`src/rtl/dcm_sup_pkg.sv`:
```
// Shared state encoding and default timing constants for the DCM lock supervisor.
package dcm_sup_pkg;

    localparam logic [2:0] ST_RST1   = 3'd0;
    localparam logic [2:0] ST_WAIT1  = 3'd1;
    localparam logic [2:0] ST_RST2   = 3'd2;
    localparam logic [2:0] ST_WAIT2  = 3'd3;
    localparam logic [2:0] ST_SETTLE = 3'd4;
    localparam logic [2:0] ST_RUN    = 3'd5;
    localparam logic [2:0] ST_FAULT  = 3'd6;

    typedef enum logic [2:0] {
        S_RST1   = ST_RST1,
        S_WAIT1  = ST_WAIT1,
        S_RST2   = ST_RST2,
        S_WAIT2  = ST_WAIT2,
        S_SETTLE = ST_SETTLE,
        S_RUN    = ST_RUN,
        S_FAULT  = ST_FAULT
    } state_t;

    localparam int DEF_RST_CYCLES    = 8;
    localparam int DEF_LOCK_TIMEOUT  = 48000;
    localparam int DEF_SETTLE_CYCLES = 1024;
    localparam int DEF_MAX_RETRY     = 4;
    localparam int DEF_CNT_W         = 16;

    // Lock-loss counter holds at all-ones instead of wrapping.
    function automatic logic [7:0] sat_inc8(input logic [7:0] value);
        return (value == 8'hFF) ? value : value + 8'd1;
    endfunction

endpackage

```
`src/rtl/lock_sync.sv`:
```
// Two-flop synchronizer bringing an asynchronous DCM LOCKED flag into the supervisor clock.
module lock_sync (
    input  logic clk,
    input  logic srst,
    input  logic async_in,
    output logic sync_out
);

    logic meta_reg;
    logic sync_reg;

    always_ff @(posedge clk) begin
        if (srst) begin
            meta_reg <= 1'b0;
            sync_reg <= 1'b0;
        end else begin
            meta_reg <= async_in;
            sync_reg <= meta_reg;
        end
    end

    assign sync_out = sync_reg;

endmodule

```
`src/rtl/dcm_lock_supervisor.sv`:
```
// Sequences reset and lock acquisition of the cascaded DCM_BUS / DCM_CMD pair and holds
// fabric reset until both are locked and stable; retries, re-acquires and latches FAULT.
module dcm_lock_supervisor
    import dcm_sup_pkg::*;
#(
    parameter int RST_CYCLES    = DEF_RST_CYCLES,
    parameter int LOCK_TIMEOUT  = DEF_LOCK_TIMEOUT,
    parameter int SETTLE_CYCLES = DEF_SETTLE_CYCLES,
    parameter int MAX_RETRY     = DEF_MAX_RETRY,
    parameter int CNT_W         = DEF_CNT_W
) (
    input  logic       BUS_CLK,
    input  logic       BUS_RST,
    input  logic       RESTART,
    input  logic       LOCKED1,
    input  logic       LOCKED2,
    output logic       DCM1_RST,
    output logic       DCM2_RST,
    output logic       SYS_RST,
    output logic       READY,
    output logic       FAULT,
    output logic [2:0] RETRY_CNT,
    output logic [7:0] LOSS_CNT
);

    localparam logic [CNT_W-1:0] RST_LAST    = CNT_W'(RST_CYCLES - 1);
    localparam logic [CNT_W-1:0] LOCK_LAST   = CNT_W'(LOCK_TIMEOUT - 1);
    localparam logic [CNT_W-1:0] SETTLE_LAST = CNT_W'(SETTLE_CYCLES - 1);
    localparam logic [2:0]       MAX_RETRY_W = 3'(MAX_RETRY);

    logic [1:0] locked_raw;
    logic [1:0] locked_sync;
    logic       l1s;
    logic       l2s;

    assign locked_raw = {LOCKED2, LOCKED1};

    genvar gi;
    generate
        for (gi = 0; gi < 2; gi++) begin : g_sync
            lock_sync u_lock_sync (
                .clk      (BUS_CLK),
                .srst     (BUS_RST),
                .async_in (locked_raw[gi]),
                .sync_out (locked_sync[gi])
            );
        end
    endgenerate

    assign l1s = locked_sync[0];
    assign l2s = locked_sync[1];

    state_t           state_reg;
    state_t           state_next;
    logic [CNT_W-1:0] timer_reg;
    logic [CNT_W-1:0] timer_next;
    logic [2:0]       retry_reg;
    logic [2:0]       retry_next;
    logic [7:0]       loss_reg;
    logic [7:0]       loss_next;
    logic             fail;

    logic dcm1_rst_reg;
    logic dcm2_rst_reg;
    logic sys_rst_reg;
    logic ready_reg;
    logic fault_reg;

    always_comb begin
        state_next = state_reg;
        retry_next = retry_reg;
        loss_next  = loss_reg;
        fail       = 1'b0;
        timer_next = (timer_reg == '1) ? timer_reg : timer_reg + 1'b1;

        if (RESTART) begin
            state_next = S_RST1;
            retry_next = 3'd0;
        end else begin
            case (state_reg)
                S_RST1: begin
                    if (timer_reg == RST_LAST) begin
                        state_next = S_WAIT1;
                    end
                end
                S_WAIT1: begin
                    if (l1s) begin
                        state_next = S_RST2;
                    end else if (timer_reg == LOCK_LAST) begin
                        fail = 1'b1;
                    end
                end
                S_RST2: begin
                    if (!l1s) begin
                        fail = 1'b1;
                    end else if (timer_reg == RST_LAST) begin
                        state_next = S_WAIT2;
                    end
                end
                S_WAIT2: begin
                    // A lock arriving in the last timeout cycle still wins.
                    if (!l1s) begin
                        fail = 1'b1;
                    end else if (l2s) begin
                        state_next = S_SETTLE;
                    end else if (timer_reg == LOCK_LAST) begin
                        fail = 1'b1;
                    end
                end
                S_SETTLE: begin
                    if (!(l1s && l2s)) begin
                        fail = 1'b1;
                    end else if (timer_reg == SETTLE_LAST) begin
                        state_next = S_RUN;
                        retry_next = 3'd0;
                    end
                end
                S_RUN: begin
                    // One loss event per exit, even when both locks drop together.
                    if (!l1s || !l2s) begin
                        state_next = l1s ? S_RST2 : S_RST1;
                        loss_next  = sat_inc8(loss_reg);
                    end
                end
                S_FAULT: begin
                    state_next = S_FAULT;
                end
                default: begin
                    state_next = S_RST1;
                end
            endcase

            if (fail) begin
                if (retry_reg + 3'd1 == MAX_RETRY_W) begin
                    state_next = S_FAULT;
                    retry_next = MAX_RETRY_W;
                end else begin
                    retry_next = retry_reg + 3'd1;
                    state_next = l1s ? S_RST2 : S_RST1;
                end
            end
        end

        if (RESTART || (state_next != state_reg)) begin
            timer_next = '0;
        end
    end

    // Outputs are decoded from the next state so they change on the same edge as the state.
    always_ff @(posedge BUS_CLK) begin
        if (BUS_RST) begin
            state_reg    <= S_RST1;
            timer_reg    <= '0;
            retry_reg    <= 3'd0;
            loss_reg     <= 8'd0;
            dcm1_rst_reg <= 1'b1;
            dcm2_rst_reg <= 1'b1;
            sys_rst_reg  <= 1'b1;
            ready_reg    <= 1'b0;
            fault_reg    <= 1'b0;
        end else begin
            state_reg    <= state_next;
            timer_reg    <= timer_next;
            retry_reg    <= retry_next;
            loss_reg     <= loss_next;
            dcm1_rst_reg <= (state_next == S_RST1) || (state_next == S_FAULT);
            dcm2_rst_reg <= (state_next == S_RST1) || (state_next == S_WAIT1) ||
                            (state_next == S_RST2) || (state_next == S_FAULT);
            sys_rst_reg  <= (state_next != S_RUN);
            ready_reg    <= (state_next == S_RUN);
            fault_reg    <= (state_next == S_FAULT);
        end
    end

    assign DCM1_RST  = dcm1_rst_reg;
    assign DCM2_RST  = dcm2_rst_reg;
    assign SYS_RST   = sys_rst_reg;
    assign READY     = ready_reg;
    assign FAULT     = fault_reg;
    assign RETRY_CNT = retry_reg;
    assign LOSS_CNT  = loss_reg;

endmodule

```
`config.mk`:
```
export PLATFORM = ihp-sg13g2
export DESIGN_NAME = dcm_lock_supervisor
export DESIGN_NICKNAME = d
export VERILOG_FILES = /design/src/rtl/dcm_sup_pkg.sv /design/src/rtl/lock_sync.sv /design/src/rtl/dcm_lock_supervisor.sv
export SDC_FILE = /design/constraint.sdc
export NUM_CORES = 1
export LEC_CHECK = 0
export BUFFER_PORTS_ARGS = -buffer_cell sg13g2_buf_2
export CORE_ASPECT_RATIO = 1.2
export CORE_MARGIN = 20
export CORE_UTILIZATION = 45
export CTS_CLUSTER_DIAMETER = 30
export DETAILED_ROUTE_END_ITERATION = 16
export SKIP_CTS_REPAIR_TIMING = 1
export SYNTH_ARGS = -nofsm -noshare
export SYNTH_HDL_FRONTEND = slang
export SYNTH_SLANG_ARGS = --single-unit
```
`constraint.sdc`:
```
create_clock -name BUS_CLK -period 2.25 [get_ports BUS_CLK]
set_clock_uncertainty 0.05 [all_clocks]
set_input_delay 0 -clock BUS_CLK [delete_from_list [all_inputs] [get_ports BUS_CLK]]
set_output_delay 0 -clock BUS_CLK [all_outputs]
set_load 0.05 [all_outputs]
```
---- Word level (Yosys, flattened, before mapping) ----
Cells that the tools add are included.
word-level totals
  bits of input ports ..................... 5
  flip-flop bits (word level) ............. 39
  output and inout bits ................... 16
  logic and storage cells ................. 81
operators by class
  bitwise operators ....................... 2
  add/subtract/negate cells ............... 3
  equality and inequality tests ........... 18
  multiplexer cells ....................... 27
  reductions and logical operators ........ 18
operator list
  cell                                                                number
  3-bit two-way mux                                                   17
  16-bit == test (second input constant)                              2
  3-bit one-hot mux with 7 select lines                               1
  3-bit == test (second input constant)                               6
  16-bit by 1-bit adder with 16-bit output (second input constant)    1
  16-bit by 10-bit == test with 1-bit output (second input constant)  1
  16-bit by 3-bit == test with 1-bit output (second input constant)   1
  3-bit by 2-bit == test with 1-bit output (second input constant)    3
  8-bit by 1-bit adder with 8-bit output (second input constant)      1
  8-bit == test (second input constant)                               1
  1-bit two-way mux                                                   7
  3-bit by 1-bit == test with 1-bit output (second input constant)    2
  3-bit logical NOT                                                   2
  1-bit logical OR                                                    6
  2-bit nonzero test                                                  3
  1-bit one-hot mux with 4 select lines                               1
  4-bit AND reduction                                                 1
  2-bit OR reduction                                                  2
  3-bit by 1-bit adder with 3-bit output (second input constant)      1
  3-bit != test                                                       1
  3-bit != test (second input constant)                               1
  3-bit AND reduction                                                 1
  1-bit logical NOT                                                   2
  2-bit two-way mux                                                   1
  other kinds (2)                                                     3

---- Longest topological paths before layout ----
Gate-level depths: netlist of the first run.
  depth after elaboration ................. 12
  depth in mapped cells ................... 9
  gate-level depth less buffers ........... 6

---- Modules after synthesis ----
A second synthesis of the first run with hierarchy kept.
unflattened totals
  cell total of the unflattened synthesis .. 245
  area total of the unflattened synthesis .. 4015.2 um^2
by module, submodules not included
  module               sequential area each (um^2)  times used  area an instance (um^2)  cells an instance
  dcm_lock_supervisor  1714.6                       1           3768.5                   235
  lock_sync            98.0                         2           123.4                    5

---- Worst setup path after synthesis of the first run ----
No wires, ideal clock.
  kind .................................... register to register
  start point ............................. register timer_reg[1]
  end point ............................... register timer_reg[10]
  path buffers ............................ 1
  library setup time ...................... 124 ps
  stages on the path, launching flop included .. 8
  required time ........................... 2076 ps
  setup slack ............................. 572 ps
  period minus slack after synthesis ...... 1678 ps
  data arrival time ....................... 1504 ps
  cells stage by stage .................... dfrbpq_1 -> and4_1 -> nand4_1 -> or3_1 -> a221oi_1 -> xor2_1 -> buf_8 -> nor3_2
on the way
  word-level cells in the longest chain between the ends .. 11
  elaborated cells between the ends (all ways) .. 22
  classes of those cells .................. 1 x add/sub; 5 x eq/ne; 14 x mux; 2 x reduce/logical
RTL lines
  item                                   line                                                   source
  from (decl)                            dcm_lock_supervisor.sv:55                              logic [CNT_W-1:0] timer_reg;
  from (signal assigned)                 dcm_lock_supervisor.sv:163                             timer_reg <= timer_next;
  16-bit == test                         dcm_lock_supervisor.sv:89, dcm_lock_supervisor.sv:106
  1-bit two-way mux                      dcm_lock_supervisor.sv:89, dcm_lock_supervisor.sv:106
  1-bit two-way mux                      dcm_lock_supervisor.sv:104                             end else if (l2s) begin
  1-bit two-way mux                      dcm_lock_supervisor.sv:102                             if (!l1s) begin
  1-bit one-hot mux with 4 select lines  dcm_lock_supervisor.sv:80                              case (state_reg)
  1-bit two-way mux                      dcm_lock_supervisor.sv:76                              if (RESTART) begin
  3-bit two-way mux                      dcm_lock_supervisor.sv:133                             if (fail) begin
  3-bit two-way mux                      dcm_lock_supervisor.sv:76
  3-bit != test                          dcm_lock_supervisor.sv:144                             if (RESTART || (state_next != state_reg)) begin
  1-bit logical OR                       dcm_lock_supervisor.sv:144
  2-bit OR reduction (no line)           --
Several ways; a longest one is shown, not always the timed one. The select of a mux whose other input is x is not followed.
A chain may end at the register's enable or synchronous reset.

---- Worst setup path after layout of the first run ----
  start point ............................. register timer_reg[3]
  end point ............................... register timer_reg[15]
Same word-level chain as after synthesis.

==> metrics, run 1 <==
final std cells w/o fill=between 300 and 400; Post-DRT Antenna Nets=0; die height=approximately 140 um; CTS tree=done; Final Hold Fails=0; total vias in the final route=1785; CTS Sinks=39; # placed instances=approximately 300; Hold Crit Class=reg2reg; Core Area=roughly 8300 sq um; Seq/Total Area, Yosys=0.486; die area=17800 sq um; Worst path slowest cell=xor2_1; Synth Area per Inst=~16 sq um; DP HPWL=~4900 um; largest net degree at the start of global routing=9; Tot Pwr=approximately 1.3 mW; Initial DRC Count=46; first-pass GRT wire length=slightly above 10000 um; vias in the first global route=between 1500 and 2000; PortBufs=20; max-slew violation count=0; max reg flops=16; crit path launch type=flip-flop; slack of the critical path=between 300 and 400 ps; final setup violation count=0; IO Pins=21; max incr delay on CP=roughly 400 ps; Area after DPL=~4400 sq um; fraction of layout cells with a size suffix above 1=0.136; crit-path max FO=7; htree depth=3; Max Freq=roughly 520 MHz; Die X=about 130 um; DR vias/cell=~5.6; Skew-Pair Late Insertion Delay=about 230 ps; initial core utilization=0.471; post-route setup TNS=0 ps; Rows=26; crit-path cells=and4_1 -> nand4_1 -> or3_1 -> a221oi_1 -> xor2_1 -> buf_8 -> nor3_1; DRC violations left=0; Worst Setup SP=timer_reg[3]$_SDFFE_PP0N_; Num CTS Buffers=9; Peak VDD IR=around 3000 uV; status=completed; synthesis warning total=1; HP Start=g_sync[1].u_lock_sync.meta_reg$_SDFF_PP0_; max-fanout violation count=0; average routed wire per standard cell=roughly 20 um; min Tclk post-route=1910 ps; pwr/cell area=between 200 and 300 nW/um^2; Longest Clk Path Bufs=2; Inserted Diodes=0; Main synth FF type=dfrbpq_1; static leakage=around 250 nW; FF-to-FF Start=timer_reg[3]$_SDFFE_PP0N_; design area=about 4600 sq um; nets@finish=between 300 and 400; max_cap viols=0; Slew headroom=0.838; WS Path Type=reg2reg; clock-pin slew on the worst setup and hold paths=40 ps; Distinct cells, synth=32; Netlist Area Pre-Place=between 3000 and 4000 sq um; routed wire length=6190 um; RSZ-0062 raised after global routing=no; Final Wtd Congestion=between 0.4 and 0.5; Well Taps=0; Root Buffer=buf_4; flop and latch count out of synthesis=39; grt total ovfl=0; post-place setup slack=about 310 ps; fin crit share=0.848; WP data required=about 2300 ps; element type at the critical path end=flip-flop; final core utilization=0.551; WHS=209 ps; gr usage total=0.0524; Tightest Pin Transition=between 400 and 500 ps; Crit path arrival time=a little under 2000 ps; initial antenna violation count=0; Area Overhead vs Synth=17.1%; Initial DRT Pass Iterations=4; Cells after Synth=roughly 240
## layer usage
metal | routed length [um] | share of wire | vias to the layer above | track usage
Metal2 | 3350 | 0.54 | 766 | 0.140
Metal1 | - | - | 982 | -
Metal5 | 0 | 0 | - | 0
Metal3 | 2620 | 0.42 | 37 | 0.0785
Metal4 | 222 | 0.036 | 0 | 0
## cells in the mapped netlist (all sizes together) (6+ instances only)
master / number / area share
dfrbpq: 39 / 0.49
nor3: 26 / 0.080
nand2: 25 / 0.046
nor2: 20 / 0.037
a21oi: 15 / 0.035
o21ai: 12 / 0.028
and2: 11 / 0.025
nand3: 11 / 0.025
buf: 9 / 0.027
nor2b: 9 / 0.021
xor2: 9 / 0.033
inv: 6 / 0.0083
## layout make-up
type | instances | area (sq um)
inverters | 6 | 32.7
tie cells | 39 | 283
flip-flops and latches | 39 | 1910
clock buffers | 9 | 131
clock inverters | 1 | 5.44
multi-input cells | 184 | 1870
repair buffers | 38 | 367
fillers | 484 | 3750
## critical path: cells and delay by family, from the launching register on
kind                   cells  cell delay [ps]
AO/OA/AOI/OAI              1              220
XOR/XNOR                   1              400
buffers and inverters      1              190
flip-flops                 1              220
AND/OR/NAND/NOR            4              710
## report_power, final
part	switching (mW)	total, mW	internal, mW
Sequential	0.00187	0.935	0.933
Clock	0.149	0.297	0.148
Combinational	0.0188	0.0298	0.0110
Total	0.170	1.26	1.09
## path summary, 6_finish.rpt
check | to | slack (ps) | depth (start not counted)
worst min-delay path | g_sync[1].u_lock_sync.sync_out$_SDFF_PP0_ | 210 | 1
worst max register to register | timer_reg[15]$_SDFFE_PP0N_ | 340 | 7
worst max-delay path | timer_reg[15]$_SDFFE_PP0N_ | 340 | 7
worst min register to register | g_sync[1].u_lock_sync.sync_out$_SDFF_PP0_ | 210 | 1
## placed cells by master, fill, tap and decap left out, types with 11 or more instances in the layout
master,count
nor3_1,15
nor2_1,20
a21oi_1,15
tiehi,39
nor3_2,11
nand2_1,25
and2_1,11
buf_1,12
buf_2,21
nand3_1,11
o21ai_1,12
dfrbpq_1,39
## cell families after synthesis
| group | after synthesis | synth area share |
|---|---|---|
| compound gates | 36 | 0.0933 |
| xor+xnor | 14 | 0.0517 |
| buf+inv | 15 | 0.0355 |
| flops | 39 | 0.486 |
| mux | 2 | 0.00923 |
| other cells | 1 | 0.00185 |
| simple gates | 132 | 0.322 |
Power figures use the tool's default switching activity.
==> run 2, diff against run 1 <==
--- a/config.mk
+++ b/config.mk
@@ -11,6 +11,7 @@
 export CORE_UTILIZATION = 45
 export CTS_CLUSTER_DIAMETER = 30
 export DETAILED_ROUTE_END_ITERATION = 16
+export PLACE_DENSITY = 0.67
 export SKIP_CTS_REPAIR_TIMING = 1
 export SYNTH_ARGS = -nofsm -noshare
 export SYNTH_HDL_FRONTEND = slang
==> constraint.sdc (replaced) <==
create_clock -name BUS_CLK -period 1.75 [get_ports BUS_CLK]
set_clock_uncertainty 0.05 [all_clocks]
set_input_delay 0 -clock BUS_CLK [delete_from_list [all_inputs] [get_ports BUS_CLK]]
set_output_delay 0 -clock BUS_CLK [all_outputs]
set_load 0.05 [all_outputs]
==> run 2 against run 1 <==
Compared with the run above:
- critical path depth up 1
- fmax up 18%
- sequential cell count unchanged
- largest cell class unchanged
- via count down 0.45%
- sequential power up 28%
- first-iteration DRC count up 120%
- largest power group unchanged
- clock-buffer cell count unchanged
- worst hold slack about the same
==> metrics, run 2 (same netlist as run 1, synthesis figures left out) <==
status=completed; max-slew violation count=0; min Tclk post-route=approximately 1600 ps; Longest Clk Path Bufs=2; Hold Crit Class=reg2reg; CTS tree=done; routed wire length=~6300 um; FF-to-FF End=timer_reg[4]$_SDFFE_PP0N_; static leakage=249 nW; slack of the critical path=around 130 ps; Final Wtd Congestion=0.455; WP depth=8; crit-path max FO=6; htree depth=3; Worst path slowest cell=dfrbpq_1; Well Taps=0; first-pass GRT wire length=approximately 10000 um; average routed wire per standard cell=around 20 um; Num CTS Buffers=9; design area=4700 sq um; Slew headroom=0.899; WHS=roughly 210 ps; nets@finish=330; Initial DRC Count=around 100; max_cap viols=0; fraction of layout cells with a size suffix above 1=0.148; grt total ovfl=0; Rows=26; RSZ-0062 raised after global routing=no; Die X=roughly 130 um; DRC violations left=0; WP buf/inv=2; final core utilization=0.563; Worst Setup SP=timer_reg[1]$_SDFFE_PP0N_; max reg flops=16; die area=roughly 18000 sq um; IO Pins=21; Most Frequent Cell on Critical Path=buf_8; R2R cell count=8; pwr/cell area=around 350 nW/um^2; fin crit share=0.927; die height=~140 um; DR vias/cell=5.48; Max Freq=approximately 620 MHz; max incr delay on CP=about 230 ps; Initial DRT Pass Iterations=4; PortBufs=20; Skew-Pair Late Insertion Delay=230 ps; Peak VDD IR=roughly 3800 uV; Fill cells=~470; Core Area=8350 sq um; FF-to-FF Start=timer_reg[1]$_SDFFE_PP0N_; WS Path Type=reg2reg; Post-DRT Antenna Nets=0; Area after DPL=about 4500 sq um; gr usage total=0.0527; post-place setup slack=about 66 ps; Tightest Pin Transition=253 ps; crit path launch type=flip-flop; area taken by multi-input logic gates=1870 sq um; CTS Sinks=39; largest net degree at the start of global routing=9; Worst R2R Setup Slack=roughly 130 ps; max-fanout violation count=0; CP Capture Point=timer_reg[4]$_SDFFE_PP0N_; WP data required=1800 ps; commonest cells after routing, fill and taps aside=39 x dfrbpq_1, 39 x tiehi, 25 x nand2_1; Area Overhead vs Synth=19.5%; register area=1910 sq um; total vias in the final route=approximately 1800; Crit path arrival time=between 1500 and 2000 ps; post-route setup TNS=0 ps; final setup violation count=0; Crit path max-delay family=simple AND/OR/NAND/NOR gates; DP HPWL=a little under 5000 um; Root Buffer=buf_4; initial antenna violation count=0; crit-path cells=and4_1 -> nand4_1 -> or3_1 -> a221oi_1 -> xor2_1 -> buf_8 -> buf_8 -> nor3_1; element type at the critical path end=flip-flop; vias in the first global route=about 1700; clock-pin slew on the worst setup and hold paths=40 ps; initial core utilization=0.471; Final Hold Fails=0; Inserted Diodes=0
[run 2: worst register-to-register path, stage by stage, from the launching register on]
cell and delay (ps):
dfrbpq_1 230, and4_1 210, nand4_1 160, or3_1 200, a221oi_1 220, xor2_1 150, buf_8 110, buf_8 80
nor3_1 90
[run 2: per-stage QoR]
| step | instances | power, mW |
|---|---|---|
| 6_report | 324 | 1.62 |
| 5_1_grt | 324 | 1.68 |
| 3_5_place_dp | 309 | 1.25 |
| 4_1_cts | 319 | 1.64 |
| 2_1_floorplan | 277 | 1.24 |
| 3_3_place_gp | 309 | 1.25 |
[run 2: worst min-delay path by stage]
stage,start,end,cells past startpoint
2_1_floorplan,BUS_RST,LOSS_CNT[7]$_SDFFE_PP0P_,1
3_3_place_gp,LOCKED1,g_sync[0].u_lock_sync.meta_reg$_SDFF_PP0_,2
3_5_place_dp,LOCKED1,g_sync[0].u_lock_sync.meta_reg$_SDFF_PP0_,2
4_1_cts,LOCKED1,g_sync[0].u_lock_sync.meta_reg$_SDFF_PP0_,2
5_1_grt,g_sync[1].u_lock_sync.meta_reg$_SDFF_PP0_,g_sync[1].u_lock_sync.sync_out$_SDFF_PP0_,1
6_report,g_sync[1].u_lock_sync.meta_reg$_SDFF_PP0_,g_sync[1].u_lock_sync.sync_out$_SDFF_PP0_,1
[run 2: cell type report]
| class | count | area share |
|---|---|---|
| clock inverter | 1 | 0.00116 |
| sequential | 39 | 0.407 |
| tie | 39 | 0.0603 |
| timing repair buffer | 46 | 0.0985 |
| inverter | 6 | 0.00695 |
| clock buffer | 9 | 0.0278 |
| multi-input combinational | 184 | 0.399 |
[run 2: report_power, final]
group,switching (mW),internal [mW],total (mW)
combinational,0.0237,0.0143,0.0380
sequential,0.00300,1.20,1.20
clock,0.193,0.190,0.383
total,0.219,1.40,1.62
[run 2: per-layer routing]
layer	global-route usage	up-vias	wire length [um]
Metal5	0	-	22
Metal3	0.0715	26	2500
Metal1	-	1000	-
Metal2	0.150	748	3650
Metal4	0.000541	3	169
==> run 3, diff against run 2 <==
--- a/config.mk
+++ b/config.mk
@@ -5,12 +5,14 @@
 export SDC_FILE = /design/constraint.sdc
 export NUM_CORES = 1
 export LEC_CHECK = 0
+export ABC_AREA = 1
 export BUFFER_PORTS_ARGS = -buffer_cell sg13g2_buf_2
 export CORE_ASPECT_RATIO = 1.2
 export CORE_MARGIN = 20
 export CORE_UTILIZATION = 45
 export CTS_CLUSTER_DIAMETER = 30
 export DETAILED_ROUTE_END_ITERATION = 16
+export HOLD_SLACK_MARGIN = 0.02
 export PLACE_DENSITY = 0.67
 export SKIP_CTS_REPAIR_TIMING = 1
 export SYNTH_ARGS = -nofsm -noshare
==> run 3 against run 2 <==
Compared with the run above:
- setup slack got worse by 24 ps
- combinational power increased by 23%
- utilization increased by 2.1 points
- non-clock buffer count increased by 10
- wire length decreased by 6.0%
- die area decreased by 1.6%
- via count about the same
- global-route usage decreased by 0.43 points
- critical endpoint is now timer_reg[9]$_SDFFE_PP0N_
- largest power group unchanged
==> metrics, run 3 <==
Crit path arrival time=1700 ps; wire length on Metal3=about 2400 um; initial antenna violation count=0; max-fanout violation count=0; IO Pins=21; first-pass GRT wire length=9560 um; top cells by area, synth=dfrbpq_1 50%, nor2_1 7.4%, nand2_1 6.4%; Well Taps=0; max-slew violation count=0; top routing layer in use=Metal4; Cells after Synth=about 250; Tightest Pin Transition=169 ps; max_cap viols=0; R2R cell count=13; nets@finish=roughly 360; CTS tree=done; Initial DRC Count=between 70 and 80; FF-to-FF End=timer_reg[9]$_SDFFE_PP0N_; average routed wire per standard cell=16.9 um; element type at the critical path end=flip-flop; crit path launch type=flip-flop; min Tclk post-route=1650 ps; Final Wtd Congestion=a little under 0.5; Inserted Diodes=0; Max Freq=between 600 and 700 MHz; Seq/Total Area, Yosys=0.497; flop and latch count out of synthesis=39; grt total ovfl=0; Die X=~120 um; initial core utilization=0.465; Initial DRT Pass Iterations=4; vias in the first global route=1724; WL Metal4=just under 200 um; Skew-Pair Late Insertion Delay=between 200 and 250 ps; WS Path Type=reg2reg; fin crit share=0.941; Distinct cells, synth=27; # placed instances=323; CTS Sinks=39; die area=17600 sq um; Final Hold Fails=0; clock-pin slew on the worst setup and hold paths=around 40 ps; status=completed; Longest Clk Path Bufs=2; largest net degree at the start of global routing=9; WHS Path Cells=1; synthesis warning total=1; Area Overhead vs Synth=25.4%; routed wire length=5960 um; PortBufs=20; Core Area=8260 sq um; Netlist Area Pre-Place=a little under 4000 sq um; Hold Crit Class=reg2reg; fraction of layout cells with a size suffix above 1=0.216; gr usage total=0.0484; htree depth=3; static leakage=234 nW; Hold Path End=g_sync[1].u_lock_sync.sync_out$_SDFF_PP0_; final std cells w/o fill=between 300 and 400; Slew headroom=0.932; most frequent cells after synthesis=39 x dfrbpq_1, 39 x nor2_1, 34 x nand2_1, 29 x inv_1, 19 x nor3_1; Num CTS Buffers=9; die height=about 140 um; commonest cells after routing, fill and taps aside=39 x tiehi, 38 x nor2_1, 37 x dfrbpq_1; Main synth FF type=dfrbpq_1; pwr/cell area=about 340 nW/um^2; DRT Metal2 WL=3410 um; most common cell after layout, fill and taps aside=tiehi; final core utilization=0.584; WP data required=around 1800 ps; crit-path max FO=8; Synth Area per Inst=15.2 sq um; Rows=26; top cell type by total area after synthesis=dfrbpq_1; final setup violation count=0; Root Buffer=buf_4; DR vias/cell=a little over 5; DP HPWL=4600 um; HP Start=g_sync[1].u_lock_sync.meta_reg$_SDFF_PP0_; Synth top area share=0.497; max reg flops=16; Worst R2R Setup Slack=approximately 100 ps; Post-DRT Antenna Nets=0; Peak VDD IR=2520 uV; RSZ-0062 raised after global routing=yes; DRC violations left=0; Tot Pwr=between 1.5 and 2 mW; total vias in the final route=between 1500 and 2000; FF-to-FF Start=timer_reg[0]$_SDFFE_PP0N_
-- run 3: final cells by class --
class | instances | area [sq um]
sequential | 39 | 1910
fill | 475 | 3440
multi-input combinational | 179 | 1750
clock inverter | 1 | 5.44
timing repair buffer | 56 | 582
clock buffer | 9 | 131
inverter | 29 | 158
tie | 39 | 283
-- run 3: metrics by stage --
step	setup TNS [ps]	setup slack, ps	hold WS (ps)	area (sq um)
detailed placement	0	44.4	105	4390
global placement	0	91.1	103	4390
CTS	0	12.7	-141	4530
floorplan	0	186	8.72	4120
finish	0	103	211	4820
global route	-33.0	-33.0	221	4820
-- run 3: power breakdown --
group	switching (mW)	internal [mW]
Sequential	0.00190	1.20
Clock	0.194	0.190
Combinational	0.0264	0.0202
-- run 3: worst max path at each step --
stage / startpoint / end / slack [ps] / cells after the start
after floorplan: timer_reg[0]$_SDFFE_PP0N_ / timer_reg[6]$_SDFFE_PP0N_ / 190 / 13
after global placement: timer_reg[0]$_SDFFE_PP0N_ / timer_reg[2]$_SDFFE_PP0N_ / 90 / 14
after detailed placement: timer_reg[0]$_SDFFE_PP0N_ / timer_reg[6]$_SDFFE_PP0N_ / 40 / 15
after CTS: timer_reg[0]$_SDFFE_PP0N_ / timer_reg[6]$_SDFFE_PP0N_ / 10 / 15
after global routing: timer_reg[0]$_SDFFE_PP0N_ / timer_reg[9]$_SDFFE_PP0N_ / -30 / 13
final: timer_reg[0]$_SDFFE_PP0N_ / timer_reg[9]$_SDFFE_PP0N_ / 100 / 13
-- run 3: worst max-delay path, cell delays in order, from the launching register on --
cell,delay (ps)
dfrbpq_2,200
nand2_2,60
nor2b_2,60
nand3_1,170
nor3_2,170
nand2_2,90
nor2b_2,70
nand3_1,110
nor2_2,100
nand2_2,70
nor2_2,110
buf_8,110
o21ai_1,80
nor3_2,70
-- run 3: per-layer routing --
metal,GRT usage,vias to the layer above
Metal1,-,999
Metal2,0.130,747
Metal3,0.0718,30
Metal4,0,0
Metal5,0,-
-- run 3: cells by family after synthesis --
family | count (synthesis) | share of synthesized area
simple gates | 147 | 0.347
flops | 39 | 0.497
buf+inv | 33 | 0.0590
compound gates | 21 | 0.0534
xor+xnor | 11 | 0.0415
other cells | 1 | 0.00189
